## src/rtl/vector_port_arbiter.sv

```systemverilog
// Two-port round-robin arbiter in front of the single-port vector storage block.
// Each requester holds one latched operation; grants alternate when both are pending.
module vector_port_arbiter #(
  parameter  int unsigned DATA_WIDTH  = 20,
  parameter  int unsigned DATA_COUNT  = 64,
  localparam int unsigned INDEX_WIDTH = $clog2(DATA_COUNT)
) (
  input  logic                   clk,
  input  logic                   rst_n,
  input  logic                   req0_get,
  input  logic                   req0_insert,
  input  logic [INDEX_WIDTH-1:0] req0_index,
  input  logic [DATA_WIDTH-1:0]  req0_data_in,
  output logic [DATA_WIDTH-1:0]  req0_data_out,
  output logic                   req0_ready,
  input  logic                   req1_get,
  input  logic                   req1_insert,
  input  logic [INDEX_WIDTH-1:0] req1_index,
  input  logic [DATA_WIDTH-1:0]  req1_data_in,
  output logic [DATA_WIDTH-1:0]  req1_data_out,
  output logic                   req1_ready,
  output logic [INDEX_WIDTH-1:0] vec_index,
  output logic                   vec_get,
  output logic                   vec_insert,
  output logic [DATA_WIDTH-1:0]  vec_data_in,
  input  logic [DATA_WIDTH-1:0]  vec_data_out,
  input  logic                   vec_ready,
  output logic                   busy
);

  typedef enum logic [1:0] {ST_IDLE, ST_ISSUE, ST_SETTLE, ST_WAIT} state_t;

  state_t                 state_q, state_d;
  logic [1:0]             pend_q, pend_d;
  logic [1:0]             is_ins_q, is_ins_d;
  logic [1:0]             ready_q, ready_d;
  logic [INDEX_WIDTH-1:0] idx_q [2];
  logic [INDEX_WIDTH-1:0] idx_d [2];
  logic [DATA_WIDTH-1:0]  dat_q [2];
  logic [DATA_WIDTH-1:0]  dat_d [2];
  logic [DATA_WIDTH-1:0]  dout_q [2];
  logic [DATA_WIDTH-1:0]  dout_d [2];
  logic                   grant_q, grant_d;
  logic                   last_q, last_d;
  logic [INDEX_WIDTH-1:0] vec_index_q, vec_index_d;
  logic [DATA_WIDTH-1:0]  vec_data_in_q, vec_data_in_d;
  logic                   vec_get_q, vec_get_d;
  logic                   vec_insert_q, vec_insert_d;
  logic                   busy_q, busy_d;

  logic [1:0]             get_c, ins_c;
  logic [INDEX_WIDTH-1:0] idx_in_c [2];
  logic [DATA_WIDTH-1:0]  dat_in_c [2];
  logic                   pick_c;

  assign get_c       = {req1_get, req0_get};
  assign ins_c       = {req1_insert, req0_insert};
  assign idx_in_c[0] = req0_index;
  assign idx_in_c[1] = req1_index;
  assign dat_in_c[0] = req0_data_in;
  assign dat_in_c[1] = req1_data_in;

  // Sole pending port wins; on a tie the port not served last wins.
  assign pick_c = (&pend_q) ? ~last_q : pend_q[1];

  // State register and all registered outputs.
  always_ff @(posedge clk or negedge rst_n) begin
    if (!rst_n) begin
      state_q       <= ST_IDLE;
      pend_q        <= '0;
      is_ins_q      <= '0;
      ready_q       <= 2'b11;
      grant_q       <= 1'b0;
      last_q        <= 1'b1;
      vec_index_q   <= '0;
      vec_data_in_q <= '0;
      vec_get_q     <= 1'b0;
      vec_insert_q  <= 1'b0;
      busy_q        <= 1'b0;
      for (int i = 0; i < 2; i++) begin
        idx_q[i]  <= '0;
        dat_q[i]  <= '0;
        dout_q[i] <= '0;
      end
    end else begin
      state_q       <= state_d;
      pend_q        <= pend_d;
      is_ins_q      <= is_ins_d;
      ready_q       <= ready_d;
      grant_q       <= grant_d;
      last_q        <= last_d;
      vec_index_q   <= vec_index_d;
      vec_data_in_q <= vec_data_in_d;
      vec_get_q     <= vec_get_d;
      vec_insert_q  <= vec_insert_d;
      busy_q        <= busy_d;
      for (int i = 0; i < 2; i++) begin
        idx_q[i]  <= idx_d[i];
        dat_q[i]  <= dat_d[i];
        dout_q[i] <= dout_d[i];
      end
    end
  end

  // Request acceptance, next state and next output values.
  always_comb begin
    state_d       = state_q;
    pend_d        = pend_q;
    is_ins_d      = is_ins_q;
    ready_d       = ready_q;
    grant_d       = grant_q;
    last_d        = last_q;
    vec_index_d   = vec_index_q;
    vec_data_in_d = vec_data_in_q;
    vec_get_d     = 1'b0;
    vec_insert_d  = 1'b0;
    for (int i = 0; i < 2; i++) begin
      idx_d[i]  = idx_q[i];
      dat_d[i]  = dat_q[i];
      dout_d[i] = dout_q[i];
    end

    // A ready port never has a pending op, so this cannot collide with completion below.
    for (int i = 0; i < 2; i++) begin
      if (ready_q[i] && (get_c[i] || ins_c[i])) begin
        pend_d[i]   = 1'b1;
        is_ins_d[i] = ins_c[i];
        idx_d[i]    = idx_in_c[i];
        dat_d[i]    = dat_in_c[i];
        ready_d[i]  = 1'b0;
      end
    end

    case (state_q)
      ST_IDLE: begin
        if ((|pend_q) && vec_ready) begin
          grant_d       = pick_c;
          last_d        = pick_c;
          vec_index_d   = idx_q[pick_c];
          vec_data_in_d = dat_q[pick_c];
          vec_insert_d  = is_ins_q[pick_c];
          vec_get_d     = ~is_ins_q[pick_c];
          state_d       = ST_ISSUE;
        end
      end
      ST_ISSUE:  state_d = ST_SETTLE;
      // Vector ready may still be high from before the strobe; skip one cycle.
      ST_SETTLE: state_d = ST_WAIT;
      ST_WAIT: begin
        if (vec_ready) begin
          if (!is_ins_q[grant_q]) begin
            dout_d[grant_q] = vec_data_out;
          end
          pend_d[grant_q]  = 1'b0;
          ready_d[grant_q] = 1'b1;
          state_d          = ST_IDLE;
        end
      end
      default: state_d = ST_IDLE;
    endcase

    busy_d = (state_d != ST_IDLE);
  end

  assign req0_data_out = dout_q[0];
  assign req1_data_out = dout_q[1];
  assign req0_ready    = ready_q[0];
  assign req1_ready    = ready_q[1];
  assign vec_index     = vec_index_q;
  assign vec_data_in   = vec_data_in_q;
  assign vec_get       = vec_get_q;
  assign vec_insert    = vec_insert_q;
  assign busy          = busy_q;

endmodule

```

## config.mk

```make
export PLATFORM = asap7
export DESIGN_NAME = vector_port_arbiter
export DESIGN_NICKNAME = d
export VERILOG_FILES = /design/src/rtl/vector_port_arbiter.sv
export SDC_FILE = /design/constraint.sdc
export NUM_CORES = 1
export LEC_CHECK = 0
export BUFFER_PORTS_ARGS = -buffer_cell BUFx2_ASAP7_75t_R
export CORE_MARGIN = 1.5
export CORE_UTILIZATION = 55
export CORNER = TC
export CTS_CLUSTER_DIAMETER = 25
export CTS_CLUSTER_SIZE = 40
export DETAILED_ROUTE_END_ITERATION = 6
export PLACE_DENSITY = 0.81
export SYNTH_ARGS = -nofsm -noshare
export SYNTH_HDL_FRONTEND = slang
export SYNTH_SLANG_ARGS = --single-unit
```

## constraint.sdc

```tcl
# times in ps, capacitances in fF
create_clock -name clk -period 300 [get_ports clk]
set_clock_uncertainty 10 [all_clocks]
set_input_delay 15 -clock clk [delete_from_list [all_inputs] [get_ports clk]]
set_output_delay 15 -clock clk [all_outputs]
set_load 2 [all_outputs]
```

[After elaboration in Yosys (flattened, before gate mapping)]
Cells that the tools add are included.
Storage, ports and cells
  flip-flop bits (word level): 131
  bits in latches: 0
  RAM bits: 0
  bits in read-only memories: 0
  output and inout bits: 71
  memories kept: 0
Cells by class
  $add $sub $neg: 0
  multiply operators: 0
  div/mod/pow operators: 0
  magnitude comparators: 6
  equal/unequal tests: 3
  shift operators: 0
  muxes and demuxes: 31
  bitwise gates (word level): 8
  reduce and logical (&&, ||, !) cells: 13
Operators by type and width (count)
  two-way mux 20 bit: 4
  bitwise mux 40 bit: 1
  demux 20 bit (select 1 bit): 1
  two-way mux 6 bit: 3
  two-way mux 1 bit: 14
  two-way mux 2 bit: 6
  case mux 2 bit (4 select lines): 1
  logical AND 1 bit: 5
  equality test 2 bit (second input constant): 2
  >= comparator 2 bit (second input constant): 2
  < comparator 1 x 2 -> 1 bit (second input constant): 2
  NOT 1 -> 2 bit: 2
  AND reduction 2 bit: 2
  NOT 1 bit: 3
  AND reduction 3 bit: 1
  bitwise AND 2 bit: 1
  equality test 2 x 1 -> 1 bit (second input constant): 1
  logical NOT 2 bit: 1
  logical OR 1 bit: 2
  < comparator 2 x 1 -> 1 bit (second input constant): 1
  NOT 2 bit: 1
  bitwise OR 2 bit: 1
  nonzero test 2 bit: 1
  OR reduction 2 bit: 1
  other kinds (2): 2

[Longest topological paths before layout]
Gate-level depths: netlist of run 1.
  depth after elaboration: 8
  depth in mapped cells: 7

[Worst setup path after synthesis of run 1]
No wires, ideal clock.
  path kind: reg2reg
  start: register pend_q[0]
  end: register vec_index_q[2], in the netlist vec_index[2]
  setup time: 18.8 ps
  data arrival time: 213.2 ps
  required time: 271.2 ps
  path slack: 58.1 ps
  cell stages (with the launch flop): 7
  cells stage by stage: DFFASRHQNx1 AND2x2 OR3x1 BUFx6f BUFx6f AOI211x1 AO21x2
On the way
  longest elaborated chain between the ends: 6
Ends and longest elaborated chain
  start: declaration: RTL line 34  | logic [1:0] pend_q, pend_d;
  start signal: assignment: RTL line 87  | pend_q <= pend_d;
  AND reduction 2 bit: RTL line 64  | assign pick_c = (&pend_q) ? ~last_q : pend_q[1];
  two-way mux 1 bit: RTL line 64
  NOT 1 -> 2 bit (implied by the code): RTL line 139  | vec_index_d = idx_q[pick_c];
  two-way mux 6 bit (implied by the code) (3 in a row): RTL line 139
  end signal: assignment: RTL line 92  | vec_index_q <= vec_index_d;
  end: declaration: RTL line 45  | logic [INDEX_WIDTH-1:0] vec_index_q, vec_index_d;
Parallel ways exist; a longest one is shown, timed or not. The select of a mux whose other input is x is not followed.
A chain may end at the register's enable or synchronous reset.

[Final worst setup path of run 1]
  start: register state_q[0]
  end: register dout_q (netlist bit req1_data_out[10])
On the way
  longest elaborated chain between the ends: 2
Ends and longest elaborated chain
  start: declaration: RTL line 33  | state_t state_q, state_d;
  start signal: assignment: RTL line 86  | state_q <= state_d;
  equality test 2 bit: RTL line 134  | case (state_q)
  AND reduction 3 bit (no source line)
  end signal: indexed assignment: RTL line 100  | dout_q[i] <= dout_d[i];
  end: declaration: RTL line 41  | logic [DATA_WIDTH-1:0] dout_q [2];
No other way between the ends.

==> impl_metrics.env, run 1 <==
export IMPL_critPathMaxStageDelay_ps=89
export IMPL_cts_path_max_buffers=2
export IMPL_hp_class="input pin to register"
export IMPL_fmax_ghz=3.374
export IMPL_leakage_uw=0.09318
export IMPL_worstSetupStartpointType="register"
export IMPL_cp_data_required_time_ps=353
export IMPL_timing_final_hold_violations=0
export IMPL_wl_m2_um=751
export IMPL_cts_tree="done"
export IMPL_place_inst=893
export IMPL_num_nets_final=1231
export IMPL_rsz0062_at_grt="no"
export IMPL_design_portCount=150
export IMPL_dieHeight_um=15.57
export IMPL_dr_wl_m3_mm=1.347
export IMPL_post_route_drc_count=0
export IMPL_crit_family="flip-flops"
export IMPL_worst_slew_margin_rel_pct=43.60
export IMPL_seq_area_frac_synth_pct=57.13
export IMPL_clkTransAtPathRegs_ps=16
export IMPL_drive_gt1_share_pct=54.30
export IMPL_routed_via_density=6.229
export IMPL_setup_viol=0
export IMPL_firstDrtPassIters=4
export IMPL_grt_max_degree=71
export IMPL_final_cell_mix="486 x BUFx2, 131 x DFFASRHQNx1, 131 x TIEHIx1"
export IMPL_cts_resized=0
export IMPL_ant_nets=0
export IMPL_grt_pass1_wl_mm=3.329
export IMPL_numCtsBuffers=17
export IMPL_ys_warn_count=1
export IMPL_critPathKind="register to register"
export IMPL_grt_overflow=0
export IMPL_path_max_fanout=40
export IMPL_syn_cell_area_um2=86.93
export IMPL_period_needed_ps=296.4
export IMPL_cp_cell_sequence="OR5x1 > BUFx6f > NAND2x1 > OA21x2 > BUFx2"
export IMPL_dieArea_um2=242.5
export IMPL_fin_crit_sh_pct=98.80
export IMPL_design_core_area_um2=155.6
export IMPL_syn_inst=541
export IMPL_syn_area_per_cell_um2=0.1607
export IMPL_final_cell_area_um2=133.4
export IMPL_fp_dieW_um=15.57
export IMPL_slew_violations=0
export IMPL_vdd_drop_max_v=0.006427
export IMPL_p_per_area_mw_per_mm2=22100
export IMPL_cap_violations=0
export IMPL_synth_seq_cells=131
export IMPL_drt_iter0_drc=185
export IMPL_routedWlPerCell_um=1.999
export IMPL_cts_sinks=131
export IMPL_clock_latency_ps=84
export IMPL_rows=46
export IMPL_globalRouteTotalUtil_pct=10.52
export IMPL_layout_commonest_cell="BUFx2"
export IMPL_htree_levels=4
export IMPL_layout_cells_non_filler=1256
export IMPL_crit_path_top_delay_cell="DFFASRHQNx1"
export IMPL_cp_buffers_inverters=2
export IMPL_gp_congestion=0.5768
export IMPL_worstMarginPinSlew_ps=180.5
export IMPL_cp_end_kind="register"
export IMPL_dpl_cell_area_um2=104.3
export IMPL_antenna_cells=0
export IMPL_status="finished, final reports clean"
export IMPL_root_buffer="BUFx4"
export IMPL_area_growth_pct=53.45
export IMPL_place_hpwl_mm=1.295
export IMPL_wl_m4_um=312
export IMPL_worstPathArrival_ps=349
export IMPL_wl_mm=2.511
export IMPL_port_buffers=149
export IMPL_grt_pass1_vias=6776
export IMPL_start_util_pct=55.87
export IMPL_vias=7823
export IMPL_yosysUniqueCellTypes=25
export IMPL_tns_ps=0
## kinds of logic (layout without fill, tap and decap cells)
family | Yosys count | count (layout) | synth area share (%)
other cells | 1 | 131 | 0.05032
compound gates | 183 | 183 | 22.93
buf+inv | 114 | 607 | 8.269
simple gates | 112 | 112 | 11.62
flops | 131 | 131 | 57.13
## path summary, 6_finish.rpt
check | startpoint | end | slack (ps) | cells after the start
max in group asynchronous | rst_n | ready_q[1] | 148 | 6
max reg2reg | state_q[0] | req1_data_out[10] | 4 | 5
min in group asynchronous | rst_n | req1_data_out[7] | 16 | 6
max | state_q[0] | req1_data_out[10] | 4 | 5
min | req1_data_in[15] | dat_q[15] | 10 | 6
min reg2reg | last_q | last_q | 54 | 1
## sequential cells by signal, indices dropped and copies added (netlist names), 2 cells and up
name / cells
req0_data_out: 20
vec_data_in: 20
ready_q: 2
idx_q: 12
dat_q: 40
is_ins_q: 2
vec_index: 6
req1_data_out: 20
pend_q: 2
state_q: 2
## layout make-up
cell class	count	area [um2]
tap	92	2.683
clock inverter	3	0.2187
multi-input combinational	295	30.03
inverter	81	3.572
clock buffer	28	4.709
timing repair buffer	495	36.79
tie	131	5.730
sequential	131	49.66
fill	570	22.21
## routing by layer
| metal | part of all wire, % | up-vias | track usage (%) |
|---|---|---|---|
| M1 | - | 2836 | - |
| M2 | 30 | 4151 | 22.67 |
| M3 | 54 | 737 | 21.71 |
| M4 | 12 | 99 | 3.719 |
| M5 | 3.9 | 0 | 3.318 |
| M6 | 0 | 0 | 0 |
| M7 | 0 | - | 0 |
## synthesized netlist by cell type, drive strengths merged
| master | count | share of area [%] |
|---|---|---|
| NOR3 | 1 | 0.18 |
| OA22 | 1 | 0.17 |
| DFFASRHQN | 131 | 57 |
| AOI211 | 26 | 5.2 |
| OR3 | 4 | 0.40 |
| OA21 | 72 | 8.5 |
| OR5 | 2 | 0.27 |
| AND2 | 2 | 0.20 |
| OAI21 | 3 | 0.40 |
| OA33 | 2 | 0.34 |
| INV | 81 | 4.1 |
| OR2 | 1 | 0.10 |
| AO21 | 79 | 8.3 |
| NAND2 | 44 | 4.5 |
| TIEHI | 1 | 0.050 |
| NOR2 | 58 | 6.0 |
| BUF | 33 | 4.2 |
## worst min-delay path, stage by stage
cell	delay [ps]
BUFx2	15
BUFx2	17
BUFx2	17
BUFx2	17
AO21x1	19
BUFx2	18
## what timing repair did
item                       in CTS  in global routing
setup buffers                   0                  0
hold endpoints to repair      149                105
setup endpoints to repair       0                  0
hold buffers                  187                145
## stage by stage
step / hold WS (ps) / worst slack [ps] / util [%] / power [uW]
2_1_floorplan: -21.67 / 58.05 / - / 1907
3_3_place_gp: 23.31 / 43.61 / 67.01 / 2125
3_5_place_dp: 24.36 / 38.17 / 67.01 / 2145
4_1_cts: -54.06 / 17.96 / 78.94 / 2819
5_1_grt: 7.221 / 1.299 / 85.73 / 3030
6_report: 10.12 / 3.594 / 85.73 / 2949
## where the power goes
part,switching (uW),internal [uW]
sequential,187,881
clock,202,313
combinational,634,732
total,1020,1930
(Power assumes the default switching activity.)
==> run 2, diff against run 1 <==
--- a/config.mk
+++ b/config.mk
@@ -7,12 +7,12 @@
 export LEC_CHECK = 0
 export BUFFER_PORTS_ARGS = -buffer_cell BUFx2_ASAP7_75t_R
 export CORE_MARGIN = 1.5
-export CORE_UTILIZATION = 55
+export CORE_UTILIZATION = 35
 export CORNER = TC
 export CTS_CLUSTER_DIAMETER = 25
 export CTS_CLUSTER_SIZE = 40
 export DETAILED_ROUTE_END_ITERATION = 6
-export PLACE_DENSITY = 0.81
+export HOLD_SLACK_MARGIN = 3.0
 export SYNTH_ARGS = -nofsm -noshare
 export SYNTH_HDL_FRONTEND = slang
 export SYNTH_SLANG_ARGS = --single-unit
==> constraint.sdc (replaced) <==
# times in ps, capacitances in fF
create_clock -name clk -period 380 [get_ports clk]
set_clock_uncertainty 10 [all_clocks]
set_input_delay 19 -clock clk [delete_from_list [all_inputs] [get_ports clk]]
set_output_delay 19 -clock clk [all_outputs]
set_load 2 [all_outputs]
==> run 2 against run 1 <==
Against the previous run: power down 22%; die area up 45%; global-route usage down 3.5 points; sequential power down 22%; count of clock-buffer cells in the layout down 4; worst hold slack worse by 4.6 ps; non-clock buffer count down 4; combinational power down 25%; via count down 8.9%; largest power group unchanged; utilization down 30 points.
==> impl_metrics.env, run 2 (synthesis results as in run 1) <==
export IMPL_wl_m2_um=862
export IMPL_clkTransAtPathRegs_ps=15
export IMPL_ant_nets=0
export IMPL_dieArea_um2=351.9
export IMPL_dieHeight_um=18.76
export IMPL_layout_commonest_cell="BUFx2"
export IMPL_cts_setup_buffers=0
export IMPL_switching_share_pct=33.75
export IMPL_fp_dieW_um=18.76
export IMPL_routed_via_density=5.591
export IMPL_worstPathArrival_ps=367
export IMPL_start_util_pct=35.94
export IMPL_htree_levels=4
export IMPL_final_cell_mix="479 x BUFx2, 131 x DFFASRHQNx1, 131 x TIEHIx1"
export IMPL_largest_register="dat_q"
export IMPL_final_cell_area_um2=133.9
export IMPL_slew_violations=0
export IMPL_cts_sinks=131
export IMPL_worst_slack_ps=66.08
export IMPL_largest_reg_flops=40
export IMPL_post_place_ws_ps=80.48
export IMPL_num_nets_final=1227
export IMPL_cap_violations=0
export IMPL_vdd_drop_max_v=0.005391
export IMPL_path_max_fanout=40
export IMPL_fmax_ghz=3.186
export IMPL_multi_input_area_um2=30.03
export IMPL_worstMarginPinSlew_ps=221.0
export IMPL_hold_buffers=191
export IMPL_globalRouteTotalUtil_pct=7.011
export IMPL_p_sw_uw=777.0
export IMPL_root_buffer="BUFx4"
export IMPL_leakage_uw=0.09275
export IMPL_place_hpwl_mm=1.311
export IMPL_status="finished, final reports clean"
export IMPL_regArea_um2=49.66
export IMPL_routedWlPerCell_um=1.691
export IMPL_port_buffers=149
export IMPL_gp_congestion=0.5068
export IMPL_drt_iter0_drc=100
export IMPL_clock_latency_ps=83
export IMPL_setup_viol=0
export IMPL_p_int_uw=1525
export IMPL_grt_pass1_wl_mm=3.180
export IMPL_wl_mm=2.156
export IMPL_worst_slew_margin_rel_pct=30.94
export IMPL_vias=7128
export IMPL_timing_final_hold_violations=0
export IMPL_critPathKind="register to register"
export IMPL_grt_overflow=0
export IMPL_hp_class="input pin to register"
export IMPL_design_core_area_um2=241.8
export IMPL_tns_ps=0
export IMPL_cp_data_required_time_ps=433
export IMPL_firstDrtPassIters=3
export IMPL_p_clk_share_pct=19.0
export IMPL_antenna_cells=0
export IMPL_cts_resized=0
export IMPL_numCtsBuffers=17
export IMPL_design_portCount=150
export IMPL_grt_pass1_vias=6300
export IMPL_drive_gt1_share_pct=54.18
export IMPL_fin_crit_sh_pct=82.61
export IMPL_worstSetupStartpointType="register"
export IMPL_p_seq_share_pct=36.2
export IMPL_cp_end_kind="register"
export IMPL_wl_m4_um=202
export IMPL_rows=57
export IMPL_combPwrFrac_pct=44.8
export IMPL_grt_max_degree=56
export IMPL_post_route_drc_count=0
export IMPL_area_growth_pct=54.06
export IMPL_rsz0062_at_grt="no"
export IMPL_dr_wl_m3_mm=1.027
export IMPL_dpl_cell_area_um2=104.3
export IMPL_reg2reg_slack_ps=66
export IMPL_topRoutingLayerUsed="M5"
export IMPL_cts_path_max_buffers=2
export IMPL_period_needed_ps=313.9
export IMPL_p_per_area_mw_per_mm2=17190
export IMPL_fillCellCount=1233
export IMPL_cts_tree="done"
[run 2: changes by cell type in the layout (fill, tap and decap cells not counted), sizes merged]
cell	previous run	this run
BUF	523	515
INV	84	89
[run 2: power by group through the flow]
stage	logic, uW	clock network [uW]	registers [uW]
6_report	1030	438	833
3_3_place_gp	840	0	842
5_1_grt	1090	456	845
3_5_place_dp	846	0	841
4_1_cts	989	443	833
2_1_floorplan	686	0	819
[run 2: stage by stage]
stage	total power, uW	hold slack (ps)	cells	util [%]
6_report	2302	5.491	1275	55.37
5_1_grt	2389	2.875	1275	55.37
4_1_cts	2265	-51.57	1135	51.15
3_5_place_dp	1687	33.81	912	43.15
3_3_place_gp	1682	33.55	912	43.15
2_1_floorplan	1505	-17.67	671	-
[run 2: final timing paths]
path,from,endpoint,cells after the start
hold / removal,vec_ready,state_q[1],5
setup reg to reg,state_q[0],req0_data_out[14],5
setup / recovery,state_q[0],req0_data_out[14],5
min in group asynchronous,rst_n,req0_data_out[15],5
hold reg to reg,last_q,last_q,1
max in group asynchronous,rst_n,last_q,5
[run 2: metal layers]
metal	GRT usage [%]	up-vias
M1	-	2829
M2	16.45	3870
M3	13.23	363
M4	2.760	66
M5	2.128	0
M6	0	0
M7	0	-
[run 2: area by class of cell]
| class | instances | share of cell area [%] |
|---|---|---|
| clock buffer | 24 | 3.495 |
| clock inverter | 8 | 0.5661 |
| inverter | 81 | 2.667 |
| multi-input combinational | 295 | 22.43 |
| sequential | 131 | 37.08 |
| tap | 114 | 2.482 |
| tie | 131 | 4.279 |
| timing repair buffer | 491 | 27.00 |
[run 2: critical path, cell delays in order, from the launching register on]
cell	delay [ps]
DFFASRHQNx1	90
OR5x1	54
BUFx3	51
NAND2x1	28
OA21x2	25
BUFx2	19
==> run 3, diff against run 2 <==
==> constraint.sdc (replaced) <==
# times in ps, capacitances in fF
create_clock -name clk -period 310 [get_ports clk]
set_clock_uncertainty 10 [all_clocks]
set_input_delay 15.5 -clock clk [delete_from_list [all_inputs] [get_ports clk]]
set_output_delay 15.5 -clock clk [all_outputs]
set_load 2 [all_outputs]
==> run 3 against run 2 <==
Against the previous run: first-iteration DRC count rose by 58%; setup slack got worse by 44 ps; die area did not move; fmax is 8.9% higher.
==> impl_metrics.env, run 3 (synthesis results as in run 1) <==
export IMPL_cp_depth=5
export IMPL_hp_class="input pin to register"
export IMPL_critPathKind="register to register"
export IMPL_port_buffers=149
export IMPL_drive_gt1_share_pct=54.18
export IMPL_clock_latency_ps=83
export IMPL_vdd_drop_max_v=0.006934
export IMPL_layout_cells_non_filler=1275
export IMPL_hold_buffers=190
export IMPL_vias=7259
export IMPL_status="finished, final reports clean"
export IMPL_wl_mm=2.194
export IMPL_cap_violations=0
export IMPL_gp_congestion=0.5019
export IMPL_post_route_drc_count=0
export IMPL_grt_pass1_wl_mm=3.168
export IMPL_num_nets_final=1230
export IMPL_p_clk_share_pct=17.6
export IMPL_tns_ps=0
export IMPL_switching_share_pct=33.49
export IMPL_p_total_uw=2792
export IMPL_globalRouteTotalUtil_pct=7.017
export IMPL_r2r_end="req1_data_out[14]"
export IMPL_cts_sinks=131
export IMPL_worstReg2RegStart="state_q[0]"
export IMPL_worstMarginPinSlew_ps=241.0
export IMPL_area_growth_pct=54.03
export IMPL_antenna_cells=0
export IMPL_cp_data_required_time_ps=363
export IMPL_crit_path_top_delay_cell="DFFASRHQNx1"
export IMPL_root_buffer="BUFx4"
export IMPL_cp_end_kind="register"
export IMPL_place_hpwl_mm=1.298
export IMPL_worstSetupStartpointType="register"
export IMPL_slew_violations=0
export IMPL_dieArea_um2=351.9
export IMPL_post_place_ws_ps=42.00
export IMPL_reg2reg_slack_ps=22
export IMPL_place_inst=913
export IMPL_fmax_ghz=3.470
export IMPL_p_seq_share_pct=36.6
export IMPL_layout_commonest_cell="BUFx2"
export IMPL_fp_dieW_um=18.76
export IMPL_dr_wl_m3_mm=1.016
export IMPL_clkTransAtPathRegs_ps=15
export IMPL_crit_family="flip-flops"
export IMPL_worst_slack_ps=21.81
export IMPL_timing_final_hold_violations=0
export IMPL_cts_path_max_buffers=2
export IMPL_dieHeight_um=18.76
export IMPL_htree_levels=4
export IMPL_wl_m4_um=230
export IMPL_rsz0062_at_grt="no"
export IMPL_cp_cell_sequence="OR5x1 > BUFx6f > NAND2x1 > OA21x2 > BUFx2"
export IMPL_worstPathArrival_ps=341
export IMPL_final_cell_mix="485 x BUFx2, 131 x DFFASRHQNx1, 131 x TIEHIx1"
export IMPL_firstDrtPassIters=4
export IMPL_grt_overflow=0
export IMPL_cts_setup_buffers=0
export IMPL_crit_end="req1_data_out[14]"
export IMPL_p_per_area_mw_per_mm2=20850
export IMPL_routedWlPerCell_um=1.721
export IMPL_cts_resized=0
export IMPL_startpoint="state_q[0]"
export IMPL_leakage_uw=0.09293
export IMPL_fin_crit_sh_pct=92.96
export IMPL_p_int_uw=1857
export IMPL_numCtsBuffers=17
export IMPL_p_sw_uw=935.2
export IMPL_largest_reg_flops=40
export IMPL_grt_max_degree=55
export IMPL_worst_slew_margin_rel_pct=24.69
export IMPL_critPathMaxStageDelay_ps=89
export IMPL_ant_nets=0
export IMPL_routed_via_density=5.693
export IMPL_drt_iter0_drc=158
export IMPL_period_needed_ps=288.2
export IMPL_design_core_area_um2=241.8
export IMPL_start_util_pct=35.94
export IMPL_cts_tree="done"
export IMPL_fillCellCount=1217
export IMPL_combPwrFrac_pct=45.8
export IMPL_path_max_fanout=40
export IMPL_rows=57
export IMPL_wl_m2_um=877
export IMPL_cp_buffers_inverters=2
export IMPL_setup_viol=0
export IMPL_reg2reg_depth=5
export IMPL_design_portCount=150
export IMPL_largest_register="dat_q"
export IMPL_grt_pass1_vias=6248
## run 3: worst reg2reg max path: stages, from the launching register on
cell and delay [ps]:
DFFASRHQNx1 89, OR5x1 59, BUFx6f 36, NAND2x1 35
OA21x2 24, BUFx2 18
## run 3: layer usage
metal / up-vias / share of wire [%] / track usage, %
M2: 3939 / 40 / 17.04
M3: 427 / 46 / 12.78
M1: 2832 / - / -
M4: 61 / 10 / 2.816
M6: 0 / 0 / 0
M7: - / 0 / 0
M5: 0 / 3.1 / 2.071
## run 3: per-stage QoR
step | area [um2] | hold slack, ps | utilization [%]
5_1_grt | 133.9 | 5.005 | 55.36
6_report | 133.9 | 10.26 | 55.36
2_1_floorplan | 92.61 | -21.17 | -
4_1_cts | 123.5 | -54.41 | 51.05
3_5_place_dp | 104.8 | 30.27 | 43.33
3_3_place_gp | 104.8 | 30.09 | 43.33
## run 3: how the worst min path moves through the flow
stage,cells past startpoint,start,to,slack (ps)
detailed placement,2,req0_data_in[12],dat_q[32],30
floorplan,0,rst_n,last_q,-21
finish,6,req0_data_in[16],dat_q[36],10
global placement,2,req1_data_in[13],dat_q[13],30
global route,6,req0_index[0],idx_q[6],5
CTS,2,vec_data_out[18],req0_data_out[18],-54
## run 3: area by class of cell
class,count,area (um2),share of cell area [%]
tie,131,5.730,4.280
clock buffer,26,4.593,3.430
sequential,131,49.66,37.09
timing repair buffer,494,36.74,27.44
multi-input combinational,295,30.03,22.43
clock inverter,3,0.2333,0.1742
inverter,81,3.572,2.668
tap,114,3.324,2.483
## run 3: power groups by stage
stage	clock, uW	sequential [uW]	combinational (uW)
after floorplan	0	1000	841
after CTS	499	1020	1220
after global placement	0	1030	1040
after global routing	514	1030	1350
final	492	1020	1280
after detailed placement	0	1030	1050
